==> config.mk <==
export PLATFORM = asap7
export DESIGN_NAME = display_scheduler
export DESIGN_NICKNAME = d
export VERILOG_FILES = /design/src/rtl/display_scheduler.sv
export SDC_FILE = /design/constraint.sdc
export NUM_CORES = 1
export LEC_CHECK = 0
export BUFFER_PORTS_ARGS = -buffer_cell BUFx3_ASAP7_75t_R
export CAP_MARGIN = 20
export CORE_MARGIN = 2
export CORE_UTILIZATION = 45
export CORNER = BC
export DETAILED_ROUTE_END_ITERATION = 6
export PLACE_DENSITY_LB_ADDON = 0.08
export SETUP_SLACK_MARGIN = 15.0
export SLEW_MARGIN = 20
export SYNTH_ARGS = -nofsm -noshare
export SYNTH_HDL_FRONTEND = slang
export SYNTH_SLANG_ARGS = --single-unit
==> constraint.sdc <==
# times in ps, capacitances in fF
create_clock -name clk -period 190 [get_ports clk]
set_clock_uncertainty 20 [all_clocks]
set_input_delay 19 -clock clk [delete_from_list [all_inputs] [get_ports clk]]
set_output_delay 19 -clock clk [all_outputs]
set_load 2 [all_outputs]
==> src/rtl/display_scheduler.sv <==
// MAX7219 word sequencer: init words, 6-word frames per tick, host intensity.
// Optional: BLANK_LEADING_ZERO_EN blanks leading minute zeros.
// Ports: clk/res, ena, tick, digits, int_req/int_val/int_ack,
//        spi_ready/spi_sent/spi_cs/spi_word, init_done, busy, frame_ovr.
module display_scheduler #(
  parameter int         GAP_CYCLES  = 4,
  parameter logic [2:0] SCAN_LIMIT  = 3'd5,
  parameter logic [3:0] INT_DEFAULT = 4'h8
) (
  input  logic        clk,
  input  logic        res,
  input  logic        ena,
  input  logic        tick,
  input  logic [21:0] digits,
  input  logic        int_req,
  input  logic [3:0]  int_val,
  output logic        int_ack,
  input  logic        spi_ready,
  input  logic        spi_sent,
  output logic        spi_cs,
  output logic [15:0] spi_word,
  output logic        init_done,
  output logic        busy,
  output logic        frame_ovr
);

  typedef enum logic [1:0] {
    S_INIT, S_IDLE, S_INTEN, S_FRAME
  } seq_t;

  typedef enum logic [1:0] {
    P_ISSUE, P_SENT, P_GAP
  } ph_t;

  localparam logic [3:0] GAP_LAST = 4'(GAP_CYCLES - 1);

  seq_t        state_q, state_d;
  ph_t         phase_q, phase_d;
  logic [2:0]  idx_q, idx_d;
  logic [3:0]  gap_q, gap_d;
  logic [21:0] snap_q, snap_d;
  logic [3:0]  ilat_q, ilat_d;
  logic        pend_q, pend_d;
  logic        tick_q;
  logic        cs_d, ack_d, done_d, ovr_d;
  logic [15:0] word_d, cur_word;
  logic [7:0]  fdata;
  logic [15:0] iword;
  logic        grant, edge_ok;

  always_comb begin
    unique case (idx_q)
      3'd0:    iword = 16'h0C01;
      3'd1:    iword = 16'h09FF;
      3'd2:    iword = {8'h0B, 5'b0, SCAN_LIMIT};
      3'd3:    iword = {8'h0A, 4'h0, INT_DEFAULT};
      default: iword = 16'h0F00;
    endcase
  end

  always_comb begin
    unique case (idx_q)
      3'd0:    fdata = {4'h0, snap_q[3:0]};
      3'd1:    fdata = {4'h0, snap_q[7:4]};
      3'd2:    fdata = {4'h8, snap_q[11:8]};
      3'd3:    fdata = {5'h0, snap_q[14:12]};
      3'd4:    fdata = {4'h8, snap_q[18:15]};
      3'd5:    fdata = {5'h0, snap_q[21:19]};
      default: fdata = 8'h00;
    endcase
`ifdef BLANK_LEADING_ZERO_EN
    // 0x0F is the code-B blank glyph; DP dropped with it
    if (snap_q[21:19] == 3'd0) begin
      if (idx_q == 3'd5)
        fdata = 8'h0F;
      if (idx_q == 3'd4 && snap_q[18:15] == 4'd0)
        fdata = 8'h0F;
    end
`endif
  end

  always_comb begin
    unique case (1'b1)
      state_q == S_INIT:  cur_word = iword;
      state_q == S_INTEN: cur_word = {8'h0A, 4'h0, ilat_q};
      state_q == S_FRAME:
        cur_word = {5'b0, 3'(idx_q + 3'd1), fdata};
      default:            cur_word = 16'h0000;
    endcase
  end

  always_comb begin
    state_d = state_q;
    phase_d = phase_q;
    idx_d   = idx_q;
    gap_d   = gap_q;
    snap_d  = snap_q;
    ilat_d  = ilat_q;
    cs_d    = spi_cs;
    word_d  = spi_word;
    done_d  = init_done;
    ack_d   = 1'b0;
    grant   = 1'b0;
    if (state_q == S_IDLE) begin
      if (int_req) begin
        state_d = S_INTEN;
        phase_d = P_ISSUE;
        ilat_d  = int_val;
      end else if (pend_q) begin
        state_d = S_FRAME;
        phase_d = P_ISSUE;
        idx_d   = 3'd0;
        snap_d  = digits;
        grant   = 1'b1;
      end
    end else begin
      unique case (phase_q)
        P_ISSUE: if (spi_ready) begin
          word_d  = cur_word;
          cs_d    = 1'b0;
          phase_d = P_SENT;
        end
        P_SENT: if (spi_sent) begin
          cs_d    = 1'b1;
          gap_d   = 4'd0;
          phase_d = P_GAP;
        end
        P_GAP: if (gap_q == GAP_LAST) begin
          phase_d = P_ISSUE;
          idx_d   = idx_q + 3'd1;
          if (state_q == S_INIT && idx_q == 3'd4) begin
            state_d = S_IDLE;
            done_d  = 1'b1;
          end
          if (state_q == S_FRAME && idx_q == 3'd5)
            state_d = S_IDLE;
          if (state_q == S_INTEN) begin
            state_d = S_IDLE;
            ack_d   = 1'b1;
          end
        end else begin
          gap_d = gap_q + 4'd1;
        end
        default: phase_d = P_ISSUE;
      endcase
    end
  end

  // One pending frame at most; a second edge only flags overrun
  always_comb begin
    edge_ok = tick & ~tick_q & ena & init_done;
    pend_d  = pend_q;
    ovr_d   = 1'b0;
    if (grant)
      pend_d = 1'b0;
    if (edge_ok) begin
      ovr_d  = pend_q & ~grant;
      pend_d = 1'b1;
    end
  end

  always_ff @(posedge clk or negedge res) begin
    if (!res) begin
      state_q   <= S_INIT;
      phase_q   <= P_ISSUE;
      idx_q     <= 3'd0;
      gap_q     <= 4'd0;
      snap_q    <= 22'd0;
      ilat_q    <= 4'd0;
      pend_q    <= 1'b0;
      tick_q    <= 1'b0;
      spi_cs    <= 1'b1;
      spi_word  <= 16'h0000;
      int_ack   <= 1'b0;
      init_done <= 1'b0;
      frame_ovr <= 1'b0;
    end else begin
      state_q   <= state_d;
      phase_q   <= phase_d;
      idx_q     <= idx_d;
      gap_q     <= gap_d;
      snap_q    <= snap_d;
      ilat_q    <= ilat_d;
      pend_q    <= pend_d;
      tick_q    <= tick;
      spi_cs    <= cs_d;
      spi_word  <= word_d;
      int_ack   <= ack_d;
      init_done <= done_d;
      frame_ovr <= ovr_d;
    end
  end

  // Gated by reset so busy reads 0 while held in reset
  assign busy = res & (state_q != S_IDLE);

endmodule

; Word-level counts from Yosys, hierarchy flattened
; Index checks and enable logic that the tools add are counted.
[word_totals]
regBits = 59
in_bits = 33
output_inout_bits = 21
elab_cells = 104
[classes]
addsub = 2
eq_ne = 21
n_mux = 39
bitwise_logic = 9
reduce_logical = 20
[ops]
columns = cell, count
row1 = 8-bit one-hot mux with 6 select lines, 1
row2 = 11-bit one-hot mux with 4 select lines, 1
row3 = 12-bit one-hot mux with 3 select lines, 1
row4 = 2-bit two-way mux, 14
row5 = 4-bit AND reduction, 6
row6 = 3-bit two-way mux, 5
row7 = 1-bit two-way mux, 12
row8 = "3-bit inequality test, second input constant", 4
row9 = "2-bit inequality test, second input constant", 5
row10 = 2-bit nonzero test, 5
row11 = 4-bit two-way mux, 2
row12 = 4-bit one-hot mux with 2 select lines, 1
row13 = "2-bit equality test, second input constant", 3
row14 = "3-bit by 2-bit equality test with 1-bit output, second input constant", 2
row15 = "3-bit equality test, second input constant", 2
row16 = 2-bit one-hot mux with 3 select lines, 1
row17 = 3-bit AND reduction, 2
row18 = 1-bit bitwise AND, 5
row19 = "4-bit by 1-bit adder with 4-bit output, second input constant", 1
row20 = "2-bit by 1-bit equality test with 1-bit output, second input constant", 2
row21 = "4-bit by 2-bit equality test with 1-bit output, second input constant", 1
row22 = 2-bit logical NOT, 2
row23 = 1-bit NOT, 4
row24 = 4-bit nonzero test, 1
row25 = other kinds (7), 8

; Logic depth before layout (Yosys ltp)
; Gate-level depths: netlist of the first run.
[depth]
word_depth = 8
ltp_mapped = 7
depth_no_buf = 5

; Worst setup path after synthesis of the first run
; No wires, ideal clock.
[synth_timing]
kind = register to register
start = reg state_q[1]
end = reg snap_q[15]
setup_ps = 14.6
arrival_time_ps = 167.3
required_time_ps = 155.4
setup_slack_ps = -11.9
path_stages_with_launch = 8
path_buffers = 2
period_less_slack_ps = 201.9
cell_sequence = DFFASRHQNx1 > INVx3 > OR3x1 > OR2x2 > BUFx6f > BUFx6f > NAND2x1 > OA21x2
[synth_between]
elab_chain_len = 2
[synth_lines]
columns = element, line
row1 = from (decl), 37  ; seq_t state_q, state_d;
row2 = from (signal assigned), 178  ; state_q <= state_d;
row3 = 2-bit by 1-bit equality test with 1-bit output, 104  ; if (state_q == S_IDLE) begin
row4 = 3-bit AND reduction (no source line), n/a
row5 = to (signal assigned), 182  ; snap_q <= snap_d;
row6 = to (decl), 41  ; logic [21:0] snap_q, snap_d;
; Every way passes these cells.
; A chain may end at the register's enable or synchronous reset.

; Worst setup path in the final report of the first run
[layout_timing]
start = reg state_q[1]
end = reg gap_q[2]
[layout_between]
elab_chain_len = 3
[layout_lines]
columns = element, line
row1 = 2-bit by 1-bit equality test with 1-bit output, 104
row2 = 1-bit NOT (no source line), n/a
row3 = 4-bit AND reduction (no source line), n/a
row4 = to (signal assigned), 181  ; gap_q <= gap_d;
row5 = to (decl), 40  ; logic [3:0] gap_q, gap_d;
; Every way passes these cells.

==> results.md, run 1 <==
* Worst endpoint required time at 202 ps
* # rows at 34
* Die X at 13.61 um
* Final Cycle Share at 108.7%
* Root Buffer: BUFx2
* Failing checks: negative hold slack, negative setup slack
* # port buffers at 49
* Sequential share of the synthesized area at 48.35%
* Top cells by area, synth: DFFASRHQNx1 (48%), OA21x2 (9.1%), NAND2x1 (8.6%), AND3x1 (2.9%), INVx1 (2.9%)
* DP HPWL at 670.4 um
* Fin Setup TNS at -264.8 ps
* Crit Path Class: reg -> reg
* Compound-Gate Fraction of Synth Area at 20.53%
* Layout area overhead at 60.81%
* P_sw at 621.7 uW
* Max VDD drop at 9281 uV
* Most frequent CP cell: BUFx3
* Post-synthesis adder-cell area fraction at 0%
* Drt initial violations at 77
* Total grt overflow at 0
* Worst path max stage delay at 54 ps
* CP Capture Type: flop
* Setup crit start kind: flop
* Power density cells at 24,700 nW/um^2
* Max frequency at 4841 MHz
* Hold_ws at -2.264 ps
* Core area at 87.25 sq um
* Residual DRC at 0
* Post-DR vias/cell at 5.858
* Syn_area_per_cell at 0.1448 sq um
* Leading cell types by count after synthesis: DFFASRHQNx1 (53), NAND2x1 (41), OA21x2 (37)
* Final Max Slew Viols at 0
* P_int at 1029 uW
* Total track usage at 6.906%
* Cts bufs inserted at 5
* Netlist Area Pre-Place at 41.55 sq um
* Total power at 1651 uW
* Class of the worst hold path: in -> async
* Die Ht at 13.61 um
* Max cap viols at 0
* Finish-stage setup viols at 38
* DR WL/cell at 1.775 um
* Number of inserted diodes at 0
* Xor/xnor share of the synthesized area at 2.316%
* Clock sinks at 53
* H-tree levels at 2
* Vias in the first global route at 3,392
* TritonCTS clock tree: built
* Sw Ratio at 37.67%
* Synthesis Warnings at 1
* Crit path arrival time at 218 ps
* Combinational power share at 56.5%
* Clock Power Share at 12.0%
* Crit-path max FO at 5
* DR vias at 3,638
* Fin. Hold Viols at 3
* Reg power frac at 31.5%
* Max_slew headroom at 64.01%
* DR pass1 iterations at 3
* Largest net degree at the start of global routing at 37
* CP max stage cell: DFFASRHQNx1
* Static leakage at 0.04413 uW
* Io pins at 54
* Most used DFF post-synth: DFFASRHQNx1
* Worst skew pair latency at 45 ps
* Gate Count Post-Synth at 287
* Worst-path clk slew at 38 ps
* Nets at 585
* Share of cells above drive strength 1 at 60.40%
* Status: finished with violations
* Antenna Violating Nets Remaining at 0
* Drt total wl at 1102 um
* Placer congestion estimate at 0.5754
* Worst setup margin at -16.59 ps
* Min cycle time layout at 206.6 ps
* Die ar. at 185.2 sq um
* Least-Margin Pin Slew at 115.2 ps
* Yosys reg bits at 53
* Most frequent cell after synthesis: DFFASRHQNx1
* Simple-gate area share of the yosys netlist at 20.60%
* Worst-path cell chain: BUFx3 > NAND2x2 > BUFx3 > BUFx6f > OA211x2 > XNOR2x2 > AND2x2
* Top-area cell type share of the netlist area at 48.35%
* Synth unique cells at 30
* Synth area leader: DFFASRHQNx1
* RSZ-0062 raised after global routing: true
* Starting density of the core at 47.63%
* First-pass GRT wire length at 1667 um
* Largest family of logic cells by synthesized area: simple AND/OR/NAND/NOR gates
* Longest Clk Path Bufs at 2
* Asr flop ratio synth at 100.0%
worst paths after layout:
| path | startpoint | to | slack [ps] | cells after the start |
|---|---|---|---|---|
| setup / recovery | state_q[1]$_DFFE_PN0P_ | gap_q[2]$_DFFE_PN0P_ | -17 | 7 |
| hold / removal | res | gap_q[1]$_DFFE_PN0P_ | -2 | 5 |
| setup reg to reg | state_q[1]$_DFFE_PN0P_ | gap_q[2]$_DFFE_PN0P_ | -17 | 7 |
| hold reg to reg | spi_word[8]$_DFFE_PN0P_ | spi_word[8]$_DFFE_PN0P_ | 20 | 1 |
| max in group asynchronous | res | idx_q[0]$_DFFE_PN0P_ | 108 | 5 |
| min in group clk | spi_sent | spi_cs$_DFFE_PN1P_ | 4 | 6 |
metal layers:
| layer | up-vias | global-route usage, % | routed length (um) |
|---|---|---|---|
| M7 | - | 0 | 0 |
| M6 | 0 | 0 | 0 |
| M5 | 0 | 1.905 | 41 |
| M4 | 31 | 2.488 | 95 |
| M3 | 189 | 14.96 | 584 |
| M2 | 1989 | 14.12 | 380 |
| M1 | 1429 | - | - |
power groups by stage:
stage / clock network (uW) / registers, uW / logic [uW]
after CTS: 198 / 519 / 906
after detailed placement: 0 / 526 / 790
after floorplan: 0 / 523 / 628
final: 198 / 519 / 933
after global placement: 0 / 525 / 784
after global routing: 210 / 524 / 970
stage by stage:
| stage | area [sq um] | std cells | setup WS (ps) | hold WS, ps | util (%) |
|---|---|---|---|---|---|
| after global placement | 51.64 | 466 | 1.821 | 0.1337 | 59.19 |
| after CTS | 64.30 | 593 | -17.75 | -12.19 | 73.70 |
| after global routing | 66.82 | 621 | -23.11 | 2.529 | 76.59 |
| after floorplan | 44.91 | 342 | -9.991 | -26.79 | - |
| final | 66.82 | 621 | -16.59 | -2.264 | 76.59 |
| after detailed placement | 51.64 | 466 | 1.240 | 0.3116 | 59.19 |
critical path, delay by kind of cell (launching register included):
family / cells / cell delay (ps)
AO/OA/AOI/OAI: 1 / 29
XOR/XNOR: 1 / 22
buffers and inverters: 3 / 46
flip-flops: 1 / 54
AND/OR/NAND/NOR: 2 / 22
repair_timing:
| action | CTS | global route |
|---|---|---|
| setup buffers | 13 | 5 |
| endpoints found under the setup margin | 49 | 49 |
| cloned | 4 | 0 |
| pin swaps | 23 | 11 |
| hold buffers | 102 | 23 |
| resized for setup | 51 | 6 |
| hold endpoints to repair | 101 | 12 |
layout make-up:
cell class	count	area [sq um]
Clock buffer	5	0.3645
Inverter	30	1.400
Sequential cell	53	20.09
Tap cell	68	1.983
Clock inverter	3	0.2624
Timing Repair Buffer	224	19.71
Fill cell	436	20.43
Tie cell	57	2.493
Multi-Input combinational cell	181	20.51
registers in the layout, indices dropped and copies added, names as in the netlist, 2 cells and up:
register  cells
idx_q         3
state_q       2
spi_word     10
snap_q       22
phase_q       2
ilat_q        4
gap_q         4
cell usage in the layout, fill, tap and decap left out, types with 4 or more instances in the layout:
master and instances:
NAND2x1 15, OR3x1 13, AND2x2 7, AND4x1 4, OA21x2 37, AOI21x1 4
TIEHIx1 53, NAND2x2 26, AND3x1 13, NOR2x1 4, BUFx3 79, OA211x2 8
BUFx6f 12, AO221x1 5, TIELOx1 4, INVx1 26, BUFx12f 7, DFFASRHQNx1 53
XNOR2x2 5, BUFx2 130, AND2x4 4, AO21x1 13
cell families (layout without fill, tap and decap cells):
kind of cell / Yosys count / in the layout
simple gates: 96 / 97
compound gates: 78 / 78
flops: 53 / 53
buf+inv: 52 / 262
xor+xnor: 6 / 6
other cells: 2 / 57
Note: power is estimated with default switching activity, not from simulation.
==> run 2: changes to the inputs <==
- CORE_UTILIZATION: 45 -> 50
- GPL_ROUTABILITY_DRIVEN: default -> 0
==> run 2 against run 1 <==
Effect of this change:
- clock power grew 9%
- utilization grew 2.8 points
- non-clock buffer count shrank 19
- count of clock-buffer cells in the layout grew 1
- fmax grew 3.4%
- critical path type unchanged
- the flow finishes with violations (negative setup slack)
==> results.md, run 2 (same netlist as run 1, synthesis figures left out) <==
* Drt total wl at 1047 um
* Static leakage at 0.03975 uW
* Number of inserted diodes at 0
* Layout area overhead at 53.54%
* Worst-path cell chain: BUFx3 > INVx3 > OR3x1 > OR2x6 > BUFx12f > NAND2x1 > OA21x2
* Area of the multi-input gates at 19.70 sq um
* Grt M2 use at 14.08%
* Clock sinks at 53
* Crit Path Class: reg -> reg
* Die Ht at 13.12 um
* Post-DR vias/cell at 5.853
* Nets at 566
* Max frequency at 5004 MHz
* Class of the worst hold path: in -> reg
* Total track usage at 6.905%
* Total grt overflow at 0
* Die X at 13.12 um
* Fin Setup TNS at -202.8 ps
* Fin. Hold Viols at 0
* M4 GRT Util at 2.384%
* Gr busiest metal: M3
* Power density cells at 25,920 nW/um^2
* Vias in the first global route at 3,343
* Crit-path max FO at 6
* DR pass1 iterations at 4
* First-pass GRT wire length at 1598 um
* # port buffers at 49
* Die ar. at 172.0 sq um
* WP buf/inv at 3
* Starting density of the core at 51.71%
* Number of flip-flops in the largest register at 22
* H-tree levels at 2
* Root Buffer: BUFx2
* Fill count at 367
* M3 Resource Use GR at 14.89%
* Worst setup margin at -9.859 ps
* Worst path max stage delay at 49 ps
* CP max stage cell: DFFASRHQNx1
* Worst skew pair latency at 44 ps
* Status: finished with violations
* Final Cycle Share at 105.2%
* Max cap viols at 0
* Share of cells above drive strength 1 at 56.37%
* Cts bufs inserted at 5
* Max VDD drop at 8128 uV
* Delay-heaviest family, CP: simple AND/OR/NAND/NOR gates
* DP HPWL at 654.4 um
* Least-Margin Pin Slew at 180.3 ps
* Hold_ws at 2.340 ps
* Most common cell after layout, fill and taps aside: BUFx2
* Highest-count cells in the layout ignoring fill and taps: BUFx2 (112), BUFx3 (83), DFFASRHQNx1 (53), TIEHIx1 (53), OA21x2 (37)
* Final Max Slew Viols at 0
* Longest Clk Path Bufs at 2
* Finish-stage setup viols at 38
* Regs by FF count: snap_q: 22 flops, spi_word: 10 flops
* DR vias at 3,512
* Worst endpoint required time at 200 ps
* Antenna Violating Nets Remaining at 0
* Max_slew headroom at 43.64%
* TritonCTS clock tree: built
* Drt initial violations at 92
* Crit path arrival time at 210 ps
* Io pins at 54
* Largest net degree at the start of global routing at 54
* RSZ-0062 raised after global routing: true
* # rows at 33
* Sequential cell area at 20.09 sq um
* Core area at 80.35 sq um
* Residual DRC at 0
* Setup crit start kind: flop
* Min cycle time layout at 199.9 ps
* DR WL/cell at 1.745 um
* Register name with the most flops: snap_q
* CP Capture Type: flop
* Failing checks: negative setup slack
* Worst-path clk slew at 37 ps
run 2: power by group:
part | total (uW) | switching, uW | internal, uW
Combinational | 920 | 407 | 513
Sequential | 518 | 56.2 | 462
Clock | 216 | 138 | 78.6
run 2: worst min-delay path: cells and delay by family:
kind | cells | cell delay, ps
AOI/OAI and AO/OA | 1 | 15
buffers and inverters | 4 | 45
run 2: final cells by class:
cell class	count	area share, %
Sequential cell	53	31.49
Multi-Input combinational cell	181	30.87
Timing Repair Buffer	205	27.35
Tie cell	57	3.908
Tap cell	66	3.016
Inverter	30	2.194
Clock buffer	6	0.9369
Clock inverter	2	0.2285
run 2: layer usage:
metal  share of wire, %  wire (um)
M7                    0          0
M5                  3.0         31
M4                  9.1         95
M6                    0          0
M2                   35        363
M3                   53        557
run 2: per-stage QoR:
step | worst slack [ps] | util (%) | cell area, sq um | power, uW | instances
6_report | -9.859 | 79.40 | 63.80 | 1654 | 600
2_1_floorplan | -9.991 | - | 44.91 | 1151 | 342
4_1_cts | -8.793 | 76.68 | 61.62 | 1627 | 586
3_3_place_gp | 1.476 | 64.31 | 51.67 | 1309 | 465
3_5_place_dp | 1.644 | 64.31 | 51.67 | 1313 | 465
5_1_grt | -14.57 | 79.40 | 63.80 | 1709 | 600
run 2: path summary, 6_finish.rpt:
kind                                          from                       to  slack [ps]  cells after the start
max                         state_q[1]$_DFFE_PN0P_   snap_q[21]$_DFFE_PN0P_         -10                      7
min                                     digits[15]   snap_q[15]$_DFFE_PN0P_           2                      5
max reg2reg                 state_q[1]$_DFFE_PN0P_   snap_q[21]$_DFFE_PN0P_         -10                      7
min reg2reg                spi_word[8]$_DFFE_PN0P_  spi_word[8]$_DFFE_PN0P_          19                      1
max in group asynchronous                      res       spi_cs$_DFFE_PN1P_          61                      4
min in group asynchronous                      res    ilat_q[2]$_DFFE_PN0P_          21                      4
run 2: what timing repair did:
action | 4_1_cts | 5_1_grt
cloned | 1 | 2
endpoints found under the hold margin | 100 | 12
resized for setup | 12 | 21
setup endpoints to repair | 48 | 49
pin swaps | 13 | 7
setup buffers | 16 | 1
hold buffers | 96 | 11
==> run 3: changes to the inputs <==
- MAX_ROUTING_LAYER: default -> M5
- PLACE_DENSITY: default -> 0.76
- PLACE_DENSITY_LB_ADDON: 0.08 -> default
- SLEW_MARGIN: 20 -> default
==> run 3 against run 2 <==
Effect of this change:
- the flow still finishes with violations (negative setup slack)
- register-to-register slack worse by 2 ps
- wire length up 3.3%
- worst hold slack worse by 1.6 ps
- global-route usage up 2.6 points
- count of clock-buffer cells in the layout unchanged
- combinational power up 2.8%
- critical path type unchanged
- largest power group unchanged
==> results.md, run 3 (same netlist as run 1, synthesis figures left out) <==
* M2 Wirelength at 352 um
* DR pass1 iterations at 4
* CP Capture Type: flop
* H-tree levels at 2
* Core area at 80.35 sq um
* Antenna Violating Nets Remaining at 0
* M3 Routed Length at 592 um
* First-pass GRT wire length at 1691 um
* Max cap viols at 0
* TritonCTS clock tree: built
* Die X at 13.12 um
* DR WL/cell at 1.791 um
* Regs by FF count: snap_q: 22 flops, spi_word: 10 flops
* # port buffers at 49
* Fin Setup TNS at -314.6 ps
* Static leakage at 0.04427 uW
* Final Max Slew Viols at 0
* DP HPWL at 642.3 um
* Starting density of the core at 51.71%
* Combinational power share at 57.2%
* Number of flip-flops in the largest register at 22
* # rows at 33
* Total track usage at 9.534%
* Register name with the most flops: snap_q
* Least-Margin Pin Slew at 176.9 ps
* Final Cycle Share at 106.5%
* WP buf/inv at 3
* Min cycle time layout at 202.3 ps
* CP max stage cell: DFFASRHQNx1
* Setup crit start kind: flop
* Class of the worst hold path: in -> async
* Final core occ at 81.87%
* Nets at 570
* Die ar. at 172.0 sq um
* Worst-path cell chain: BUFx3 > INVx4 > OR3x1 > OR2x6 > BUFx12f > NAND2x1 > OA21x2
* Largest net degree at the start of global routing at 53
* Clock sinks at 53
* Worst setup margin at -12.34 ps
* Delay-heaviest family, CP: simple AND/OR/NAND/NOR gates
* Longest Clk Path Bufs at 2
* DR vias at 3,599
* Root Buffer: BUFx2
* Io pins at 54
* Vias in the first global route at 3,461
* M4 Wirelength at 99 um
* Max frequency at 4942 MHz
* Total grt overflow at 0
* Max_slew headroom at 44.71%
* Crit path arrival time at 213 ps
* Failing checks: negative setup slack
* P_sw at 613.2 uW
* Worst skew pair latency at 43 ps
* Residual DRC at 0
* Crit Path Class: reg -> reg
* Sw Ratio at 37.07%
* Post-DR vias/cell at 5.959
* Fin. Hold Viols at 0
* Share of cells above drive strength 1 at 58.55%
* Drt total wl at 1082 um
* Power density cells at 25,150 nW/um^2
* Max VDD drop at 9651 uV
* RSZ-0062 raised after global routing: true
* Drt initial violations at 52
* Reg power frac at 31.4%
* Worst endpoint required time at 201 ps
* Most common cell after layout, fill and taps aside: BUFx2
* Die Ht at 13.12 um
* Number of inserted diodes at 0
* Layout area overhead at 58.32%
* Status: finished with violations
* Fill count at 322
* Highest-count cells in the layout ignoring fill and taps: BUFx2 (108), BUFx3 (81), DFFASRHQNx1 (53), TIEHIx1 (53), OA21x2 (37)
* Worst-path clk slew at 36 ps
* Clock Power Share at 11.4%
* P_int at 1041 uW
* Cts bufs inserted at 5
* Finish-stage setup viols at 42
* Crit-path max FO at 7
* Worst path max stage delay at 49 ps
==> run 3: changes by cell type in the layout (fill, tap and decap cells not counted), moves of 2 or more <==
cell / change
AND2x2: -2
INVx3: -3
BUFx2: -4
NAND2x1: -10
BUFx3: -2
BUFx12f: +2
NAND2x2: +10
BUFx6f: +10
AND2x4: +2
==> run 3: worst reg2reg max path, stage by stage (launching register included) <==
cell and delay [ps]:
DFFASRHQNx1 49, BUFx3 17, INVx4 6, OR3x1 23, OR2x6 27, BUFx12f 20, NAND2x1 12, OA21x2 17
==> run 3: per-stage QoR <==
| stage | std cells | hold slack (ps) | worst slack, ps | total power [uW] | area, sq um |
|---|---|---|---|---|---|
| floorplan | 342 | -26.79 | -9.991 | 1151 | 44.91 |
| detailed placement | 462 | 0.1919 | 0.3422 | 1319 | 51.53 |
| finish | 604 | 0.7833 | -12.34 | 1654 | 65.79 |
| global placement | 462 | 0.02928 | 1.296 | 1309 | 51.53 |
| CTS | 592 | 0.005183 | -9.992 | 1601 | 63.50 |
| global route | 604 | 0.07876 | -14.71 | 1707 | 65.79 |
==> run 3: path summary, 6_finish.rpt <==
check / depth (start not counted) / endpoint / slack [ps] / startpoint
setup / recovery: 7 / snap_q[17]$_DFFE_PN0P_ / -12 / state_q[1]$_DFFE_PN0P_
hold / removal: 6 / spi_cs$_DFFE_PN1P_ / 0.8 / res
setup reg to reg: 7 / snap_q[17]$_DFFE_PN0P_ / -12 / state_q[1]$_DFFE_PN0P_
hold reg to reg: 1 / spi_word[8]$_DFFE_PN0P_ / 19 / spi_word[8]$_DFFE_PN0P_
max in group asynchronous: 7 / idx_q[0]$_DFFE_PN0P_ / 51 / res
min in group clk: 5 / snap_q[5]$_DFFE_PN0P_ / 1 / digits[5]
==> run 3: cell type report <==
cell class | count | area (sq um) | share of cell area [%]
clock buffers | 6 | 0.4374 | 0.6649
clock inverters | 2 | 0.1750 | 0.2660
inverters | 30 | 1.400 | 2.128
multi-input cells | 181 | 20.48 | 31.14
flip-flops and latches | 53 | 20.09 | 30.54
well taps | 66 | 1.925 | 2.926
tie cells | 57 | 2.493 | 3.790
repair buffers | 209 | 18.78 | 28.55
==> run 3: timing repair <==
action	in CTS	in global routing
resized for setup	36	27
hold endpoints to repair	100	5
setup buffers	20	7
hold buffers	98	5
pin swaps	20	12
endpoints found under the setup margin	48	51
gates cloned	4	0
==> run 3: power by group through the flow <==
stage               registers, uW  clock network [uW]  logic, uW
floorplan                     523                   0        628
global route                  524                 201        982
finish                        520                 189        946
CTS                           520                 189        892
detailed placement            528                   0        791
global placement              527                   0        782
==> run 3: per-layer routing <==
layer  GRT usage [%]  part of all wire (%)  vias to the layer above
M4             2.272                   9.1                       28
M7                 -                     0                        -
M1                 -                     -                     1398
M5             1.865                   3.4                        0
M3             16.36                    55                      234
M2             14.77                    33                     1939
M6                 -                     0                        0
